<file path="src/rtl/gpr_file_mp_if.sv">
// Register-file access bundle: decode read/pending lookup, writeback
// ports, scoreboard set and init control.
interface gpr_file_mp_if #(
    parameter int DW = 32,
    parameter int AW = 5
);
    logic          init_req;
    logic          init_busy;
    logic          we0;
    logic [AW-1:0] rw0;
    logic [DW-1:0] busW0;
    logic          we1;
    logic [AW-1:0] rw1;
    logic [DW-1:0] busW1;
    logic [AW-1:0] rs;
    logic [AW-1:0] rt;
    logic [DW-1:0] busA;
    logic [DW-1:0] busB;
    logic          pend_set;
    logic [AW-1:0] pend_idx;
    logic          rs_pend;
    logic          rt_pend;

    // Pipeline side: drives indices, write data and control.
    modport master (
        output init_req, we0, rw0, busW0, we1, rw1, busW1, rs, rt,
               pend_set, pend_idx,
        input  init_busy, busA, busB, rs_pend, rt_pend
    );

    // Register file side.
    modport slave (
        input  init_req, we0, rw0, busW0, we1, rw1, busW1, rs, rt,
               pend_set, pend_idx,
        output init_busy, busA, busB, rs_pend, rt_pend
    );
endinterface

</file>
<file path="src/rtl/gpr_file_mp.sv">
// Two-write / two-read general-purpose register file with a hardware
// init sweep, optional write-to-read bypass and a per-register pending
// scoreboard. The storage array has no reset so it can map to RAM.
module gpr_file_mp #(
    parameter int          DW      = 32,
    parameter int          NREG    = 32,
    parameter int          AW      = 5,
    parameter int          GP_IDX  = 28,
    parameter logic [DW-1:0] GP_INIT = 32'h1800,
    parameter int          SP_IDX  = 29,
    parameter logic [DW-1:0] SP_INIT = 32'h2ffc,
    parameter bit          BYPASS  = 1'b1
) (
    input  logic               clk,
    input  logic               clr,
    gpr_file_mp_if.slave       bus
);
    typedef enum logic {INIT, RUN} state_t;

    localparam logic [AW:0] LAST = (AW+1)'(NREG - 1);

    state_t          state;
    logic [AW:0]     cnt;
    logic [NREG-1:0] pending;
    logic [DW-1:0]   mem [NREG];

    logic            run_ok;
    logic            wr0, wr1;
    logic [DW-1:0]   sweep_val;
    logic [NREG-1:0] set_vec, clr_vec;

    // Decode which requests actually take effect this cycle.
    always_comb begin
        run_ok    = (state == RUN) && !bus.init_req;
        wr0       = run_ok && bus.we0 && (bus.rw0 != '0);
        wr1       = run_ok && bus.we1 && (bus.rw1 != '0);
        sweep_val = '0;
        if (cnt == (AW+1)'(GP_IDX))      sweep_val = GP_INIT;
        else if (cnt == (AW+1)'(SP_IDX)) sweep_val = SP_INIT;
        set_vec = '0;
        clr_vec = '0;
        if (run_ok && bus.pend_set) set_vec[bus.pend_idx] = 1'b1;
        if (wr0)                    clr_vec[bus.rw0]      = 1'b1;
        if (wr1)                    clr_vec[bus.rw1]      = 1'b1;
        set_vec[0] = 1'b0;
    end

    // Control FSM: sweep counter, init_busy and soft re-init.
    always_ff @(posedge clk or negedge clr) begin
        if (!clr) begin
            state         <= INIT;
            cnt           <= '0;
            bus.init_busy <= 1'b1;
        end else if (state == INIT) begin
            cnt <= cnt + 1'b1;
            if (cnt == LAST) begin
                state         <= RUN;
                bus.init_busy <= 1'b0;
            end
        end else if (bus.init_req) begin
            state         <= INIT;
            cnt           <= '0;
            bus.init_busy <= 1'b1;
        end
    end

    // Scoreboard: a new producer (set) supersedes a same-cycle writeback.
    always_ff @(posedge clk or negedge clr) begin
        if (!clr) begin
            pending <= '0;
        end else if (state == RUN && bus.init_req) begin
            pending <= '0;
        end else begin
            pending <= (pending & ~clr_vec) | set_vec;
        end
    end

    // Storage: sweep writes while initialising, else the two write ports.
    // Port 1 is assigned last so the load return wins a same-index clash.
    always_ff @(posedge clk) begin
        if (clr) begin
            if (state == INIT) begin
                mem[cnt[AW-1:0]] <= sweep_val;
            end else begin
                if (wr0) mem[bus.rw0] <= bus.busW0;
                if (wr1) mem[bus.rw1] <= bus.busW1;
            end
        end
    end

    // Read ports with optional same-cycle forwarding; reg 0 is hardwired.
    always_comb begin
        bus.busA    = '0;
        bus.busB    = '0;
        bus.rs_pend = 1'b0;
        bus.rt_pend = 1'b0;
        if (state == RUN) begin
            if (bus.rs != '0) begin
                if (BYPASS && bus.we1 && bus.rw1 == bus.rs)      bus.busA = bus.busW1;
                else if (BYPASS && bus.we0 && bus.rw0 == bus.rs) bus.busA = bus.busW0;
                else                                             bus.busA = mem[bus.rs];
            end
            if (bus.rt != '0) begin
                if (BYPASS && bus.we1 && bus.rw1 == bus.rt)      bus.busB = bus.busW1;
                else if (BYPASS && bus.we0 && bus.rw0 == bus.rt) bus.busB = bus.busW0;
                else                                             bus.busB = mem[bus.rt];
            end
            bus.rs_pend = pending[bus.rs];
            bus.rt_pend = pending[bus.rt];
        end
    end
endmodule

</file>
<file path="src/flat_wrapper.sv">
// flat-port wrapper written by rule: the top's interface ports become plain ports
module gpr_file_mp_flat 
#(
    parameter int          DW      = 32,
    parameter int          NREG    = 32,
    parameter int          AW      = 5,
    parameter int          GP_IDX  = 28,
    parameter logic [DW-1:0] GP_INIT = 32'h1800,
    parameter int          SP_IDX  = 29,
    parameter logic [DW-1:0] SP_INIT = 32'h2ffc,
    parameter bit          BYPASS  = 1'b1
)
  (clk, clr, bus_init_req, bus_we0, bus_rw0, bus_busW0, bus_we1, bus_rw1, bus_busW1, bus_rs, bus_rt, bus_pend_set, bus_pend_idx, bus_init_busy, bus_busA, bus_busB, bus_rs_pend, bus_rt_pend);
  gpr_file_mp_if #(.DW(DW), .AW(AW)) bus_i ();
  input  logic clk;
  input  logic clr;
  input wire logic [$bits(bus_i.init_req)-1:0] bus_init_req;
  input wire logic [$bits(bus_i.we0)-1:0] bus_we0;
  input wire logic [$bits(bus_i.rw0)-1:0] bus_rw0;
  input wire logic [$bits(bus_i.busW0)-1:0] bus_busW0;
  input wire logic [$bits(bus_i.we1)-1:0] bus_we1;
  input wire logic [$bits(bus_i.rw1)-1:0] bus_rw1;
  input wire logic [$bits(bus_i.busW1)-1:0] bus_busW1;
  input wire logic [$bits(bus_i.rs)-1:0] bus_rs;
  input wire logic [$bits(bus_i.rt)-1:0] bus_rt;
  input wire logic [$bits(bus_i.pend_set)-1:0] bus_pend_set;
  input wire logic [$bits(bus_i.pend_idx)-1:0] bus_pend_idx;
  output wire logic [$bits(bus_i.init_busy)-1:0] bus_init_busy;
  output wire logic [$bits(bus_i.busA)-1:0] bus_busA;
  output wire logic [$bits(bus_i.busB)-1:0] bus_busB;
  output wire logic [$bits(bus_i.rs_pend)-1:0] bus_rs_pend;
  output wire logic [$bits(bus_i.rt_pend)-1:0] bus_rt_pend;
  assign bus_i.init_req = bus_init_req;
  assign bus_i.we0 = bus_we0;
  assign bus_i.rw0 = bus_rw0;
  assign bus_i.busW0 = bus_busW0;
  assign bus_i.we1 = bus_we1;
  assign bus_i.rw1 = bus_rw1;
  assign bus_i.busW1 = bus_busW1;
  assign bus_i.rs = bus_rs;
  assign bus_i.rt = bus_rt;
  assign bus_i.pend_set = bus_pend_set;
  assign bus_i.pend_idx = bus_pend_idx;
  assign bus_init_busy = bus_i.init_busy;
  assign bus_busA = bus_i.busA;
  assign bus_busB = bus_i.busB;
  assign bus_rs_pend = bus_i.rs_pend;
  assign bus_rt_pend = bus_i.rt_pend;
  gpr_file_mp #(.DW(DW), .NREG(NREG), .AW(AW), .GP_IDX(GP_IDX), .GP_INIT(GP_INIT), .SP_IDX(SP_IDX), .SP_INIT(SP_INIT), .BYPASS(BYPASS)) u_core (.clk(clk), .clr(clr), .bus(bus_i));
endmodule
</file>
<file path="config.mk">
export PLATFORM = asap7
export DESIGN_NAME = gpr_file_mp_flat
export DESIGN_NICKNAME = d
export VERILOG_FILES = /design/src/rtl/gpr_file_mp_if.sv /design/src/rtl/gpr_file_mp.sv /design/src/flat_wrapper.sv
export SDC_FILE = /design/constraint.sdc
export NUM_CORES = 2
export LEC_CHECK = 0
export ABC_CLOCK_PERIOD_IN_PS = 1170
export BUFFER_PORTS_ARGS = -buffer_cell BUFx2_ASAP7_75t_R
export CAP_MARGIN = 20
export CORE_MARGIN = 0.5
export CORE_UTILIZATION = 45
export CORNER = WC
export CTS_BUF_LIST = BUFx4_ASAP7_75t_R BUFx8_ASAP7_75t_R
export DETAILED_ROUTE_END_ITERATION = 16
export PLACE_DENSITY = 0.64
export SYNTH_ARGS = -nofsm -noshare
export SYNTH_HDL_FRONTEND = slang
export SYNTH_SLANG_ARGS = --single-unit
</file>
<file path="constraint.sdc">
# times in ps, capacitances in fF
create_clock -name clk -period 1170 [get_ports clk]
set_input_delay 58.5 -clock clk [delete_from_list [all_inputs] [get_ports clk]]
set_output_delay 58.5 -clock clk [all_outputs]
set_load 5 [all_outputs]
</file>
=== Word level (Yosys, flattened, before mapping) ===
Memory sizes are Yosys's and may differ from the RTL's.
Index checks and enable logic that the tools add are counted.

* Add/subtract/negate cells: 1
* Magnitude comparators: 8
* Equal/unequal tests: 8
* Muxes and demuxes: 48
* Bitwise logic cells: 4
* Reduce and logical (&&, ||, !) cells: 22

{| class="wikitable"
|+ Operator list
! cell !! count
|-
| two-way mux 32 bit || 13
|-
| bitwise OR 32 bit || 2
|-
| bitwise AND 32 bit || 1
|-
| NOT 32 bit || 1
|-
| OR reduction 32 bit || 1
|-
| less-than comparator 5 x 6 -> 1 bit (second input constant) || 5
|-
| two-way mux 14 bit || 2
|-
| two-way mux 1 bit || 25
|-
| equality test 5 bit || 4
|-
| nonzero test 5 bit || 4
|-
| equality test 6 x 5 -> 1 bit (second input constant) || 3
|-
| demux 1 bit (select 5 bit) || 3
|-
| >= comparator 5 x 1 -> 1 bit (second input constant) || 3
|-
| logical AND 1 bit || 14
|-
| two-way mux 6 bit || 2
|-
| binary-select mux 1 bit (select 5 bit) || 2
|-
| adder 6 x 1 -> 6 bit (second input constant) || 1
|-
| two-way mux 5 bit || 1
|-
| != test 2 bit (second input constant) || 1
|-
| AND reduction 2 bit || 1
|-
| nonzero test 2 bit || 1
|-
| zero test 1 bit || 1
|}

* Register bits after elaboration: 40
* RAM bits: 1024
* Logic and storage cells: 96
* Memories kept: 1

{| class="wikitable"
|+ Memories
! name !! words !! width !! rd ports !! clocked after memory_dff !! wr ports !! line !! RTL
|-
| u_core.mem || 32 || 32 || 2 || 0 || 2 || gpr_file_mp.sv:25 || <nowiki>logic [DW-1:0] mem [NREG];</nowiki>
|}

=== Longest topological paths before layout ===
* Depth after elaboration: 11
* Depth in mapped cells: 12
* Gate-level depth less buffers: 6

=== Worst setup path after synthesis ===
OpenSTA, ideal clock, no wires.

* Path type: register to register
* Start point: reg u_core.state
* End point: mem u_core.mem[2][2]
* Setup time: 29.4 ps
* Arrival: 583.6 ps
* Required time: 1140.6 ps
* Path slack: 557.0 ps
* Stages on the path, launching flop included: 12
* Period minus slack after synthesis: 613.0 ps
* Cell sequence: DFFASRHQNx1 > BUFx3 > OR2x2 > BUFx2 > OA21x2 > OR5x1 > BUFx3 > OR3x1 > BUFx3 > BUFx2 > NAND2x1 > AO22x1

{| class="wikitable"
|+ RTL lines
! item !! line !! RTL
|-
| from (decl) || gpr_file_mp.sv:22 || <nowiki>state_t state;</nowiki>
|-
| from (signal assigned) || gpr_file_mp.sv:51 || <nowiki>state <= INIT;</nowiki>
|-
| from (signal assigned) || gpr_file_mp.sv:57 || <nowiki>state <= RUN;</nowiki>
|-
| from (signal assigned) || gpr_file_mp.sv:61 || <nowiki>state <= INIT;</nowiki>
|-
| to (decl) || gpr_file_mp.sv:25 ||
|}

==> results.py <==
metrics = {
    "setup_path": {
        "crit_top_cell": "BUFx2",
        "worstSetupStartpointType": "register",
        "rr_endpoint": "u_core.mem[28][22]",
        "critPathKind": "register to register",
        "arrival_ps": 1146,
        "worst_setup_path_end_kind": "register",
        "required_ps": 1321,
        "rrSetupSlack_ps": 174,
        "reg2reg_from": "u_core.state",
        "critPathMaxStageDelay_ps": 159,
        "crit_path_start": "u_core.state",
        "cp_slowest_cell": "AND4x1",
        "cp_max_fo": 45,
        "path_cells": "NOR2x2 > AND4x1 > BUFx2 > AND2x2 > AOI21x1 > BUFx2 > AO222x2",
        "crit_family": "simple AND/OR/NAND/NOR gates",
        "r2r_cells": 7,
        "cp_num_buf_inv": 2,
    },
    "synth": {
        "synth.top_cell.area_share_pct": 28.1,
        "synth_ff_type": "DFFHQNx1",
        "ys_ff_latch": 1064,
        "avgSynthCellArea_um2": 0.119,
        "synth_area_um2": 1060,
        "synthCells": 8906,
        "ys_warn_count": 1,
        "yosys-top-cells-area": "DFFHQNx1 28%, OA211x2 9.9%, NAND2x1 8.2%",
        "yosysUniqueCellTypes": 46,
        "async_flop_share_pct": 3.76,
        "synth-seq-area-share_pct": 29.5,
        "synth_top_cell_by_area": "DFFHQNx1",
    },
    "floorplanning": {
        "start_util_pct": 45.3,
        "boundaryPins": 162,
        "die-height_um": 49.6,
        "row_count": 179,
        "die_x_um": 49.6,
        "core_area_um2": 2350,
        "die-area_um2": 2460,
    },
    "cts": {
        "cts_tree": "built",
        "clk_latency_ps": 168,
        "clock_path_buffers": 3,
        "htreeDepth": 4,
        "clkSinkCount": 1064,
        "cts_buffers": 141,
        "postCtsSetupRepairBufs": 0,
        "path_clk_slew_ps": 27,
        "cts-root-buf": "BUFx8",
    },
    "sta": {
        "rsz0062_at_grt": "false",
        "setup_viol": 0,
        "finClkSkew_ps": 13.6,
        "timing.final.crit_share_pct": 85.1,
        "max_freq_mhz": 1000,
        "hold_viol": 0,
        "slew_viol_final": 79,
        "min_period_ps": 996,
        "relSlewSlack_pct": -12.4,
        "max_slew.worst_pin.slew_ps": 360,
        "setup-tns-final_ps": 0,
    },
    "power": {
        "p_leak_nw": 12700,
        "irDropWorstVdd_v": 0.00138,
        "power_mw": 3.55,
        "pwr_density_cell_nw_per_um2": 3330,
    },
    "place": {
        "routabilityCongestion": 0.683,
        "portBuffers": 161,
        "placed_cell_area_um2": 1020,
        "dp_hpwl_mm": 28.6,
    },
    "routing": {
        "antenna_left": 0,
        "totalWireLength_mm": 44.2,
        "drtIter0Drc": 3927,
        "vias": 99500,
        "wl_per_cell_um": 4.96,
        "drc_errors": 0,
        "drt_pass1_iterations": 6,
        "post_drt_via_cell_ratio": 11.2,
    },
    "layout": {
        "antenna_cells_inserted": 0,
        "nNetsFinal": 8469,
        "syn_to_final_growth_pct": 0.255,
        "fillers": 11600,
        "finalInstanceArea_um2": 1070,
        "final_util_pct": 45.4,
        "drive_gt1_share_pct": 33.1,
    },
    "grt": {
        "grt_overflow": 0,
        "grt_pass1_vias": 79700,
        "grt_max_degree": 95,
        "grt_pass1_wl_mm": 58.2,
        "track_usage_pct": 20.3,
    },
    "job": {
        "max-cap-violations": 0,
    },
    "status": {
        "violations": "max-slew violations",
        "status": "finished with violations",
    },
    "hold_path": {
        "hold_end": "u_core.mem[11][21]",
        "hold_start": "bus_busW1[21]",
        "hold_depth": 4,
        "min_path_type": "input port to register",
    },
}
-- area by class of cell --
cell class,instances,area [µm²],area share (%)
clock inverter,20,1.36,0.127
multi-input combinational,5694,619,58.1
sequential,1064,314,29.4
inverter,921,40.6,3.81
timing repair buffer,512,40.9,3.84
tie,40,1.75,0.164
tap,448,13.1,1.23
clock buffer,220,35.3,3.31
-- per-layer routing --
metal / global-route usage [%] / vias up / wire (µm)
M7: 0.194 / - / 49
M6: 1.09 / 16 / 356
M5: 6.51 / 187 / 2370
M4: 12.0 / 1858 / 9750
M3: 37.7 / 13000 / 19300
M2: 43.2 / 53100 / 12400
M1: - / 31300 / -
-- through the flow --
| step | setup WS, ps | hold slack [ps] | cells |
|---|---|---|---|
| floorplan | 557 | 15.7 | 8945 |
| global placement | 257 | 69.5 | 8575 |
| detailed placement | 248 | 69.4 | 8575 |
| CTS | 238 | 0.336 | 8918 |
| global route | 205 | 1.35 | 8919 |
| finish | 174 | 14.9 | 8919 |
-- repair_timing --
action,CTS,global route
hold buffers,103,1
hold endpoints to repair,368,1
resized for setup,0,0
-- Yosys cell counts (3+ instances only) --
library cell,n
BUFx2,1192
DFFHQNx1,1024
NAND2x1,1001
INVx1,921
OA211x2,902
AO21x1,647
OA21x2,523
NOR2x1,420
AO221x1,393
AO32x1,352
OR3x1,223
AND2x2,189
AND3x1,177
AO222x2,130
OR4x1,126
OA222x2,84
AOI21x1,80
AND4x1,77
OA221x2,70
AO22x1,52
DFFASRHQNx1,40
AO31x2,33
OA22x2,32
BUFx3,30
OR2x2,23
OA33x2,22
OAI21x1,22
AOI221x1,19
AOI22x1,19
AOI211x1,18
OR5x1,13
AND5x1,12
XNOR2x2,9
XOR2x2,8
NOR3x1,5
AO211x2,3
OAI22x1,3
-- placed cells by master (no fill, tap or decap), drive strengths merged, types with 22 or more instances in the layout --
master / n
OA33: 22
DFFHQN: 1024
AO21: 647
BUF: 732
OR3: 224
AND3: 177
OA21: 523
OA221: 70
AO222: 130
AO32: 352
OR2: 23
OR4: 126
OA211: 902
AO221: 393
DFFASRHQN: 40
AOI21: 80
AO31: 33
AO22: 52
NAND2: 1001
OA222: 84
INV: 941
NOR2: 421
OA22: 32
AND4: 77
AND2: 189
OAI21: 22
TIEHI: 40
-- worst max path at each step --
stage                              end  depth (start not counted)
CTS                 u_core.mem[28][22]                          7
floorplan             u_core.mem[2][2]                         11
finish              u_core.mem[28][22]                          7
detailed placement  u_core.mem[28][17]                          7
global placement    u_core.mem[28][25]                          7
global route        u_core.mem[28][22]                          7
-- logic make-up (layout without fill, tap and decap cells) --
family	after synthesis	in the layout	synth area share [%]
compound gates	3406	3406	38.8
simple gates	2271	2271	19.1
buf+inv	2147	1673	12.3
flops	1064	1064	29.5
xor+xnor	17	17	0.257
other cells	1	40	0.00412
-- worst register-to-register path, delay by kind of cell (launching register included) --
kind                   cells  stage delay [ps]
buffers and inverters      2              223
DFF                        1              141
and+or+nand+nor            3              457
AOI/OAI and AO/OA          2              158
-- state kept, by name, indices dropped and copies added (netlist names) --
register	count
u_core.bus.init_busy	1
u_core.pending	32
u_core.cnt	6
u_core.mem	1024
u_core.state	1
-- power breakdown --
| part | total [mW] | internal (mW) | leakage, nW | switching [mW] |
|---|---|---|---|---|
| Sequential | 1.54 | 1.31 | 3000 | 0.231 |
| Clock | 0.791 | 0.452 | 672 | 0.338 |
| Combinational | 1.22 | 0.628 | 9060 | 0.582 |
| Total | 3.55 | 2.39 | 12700 | 1.15 |
(Power assumes the default switching activity.)
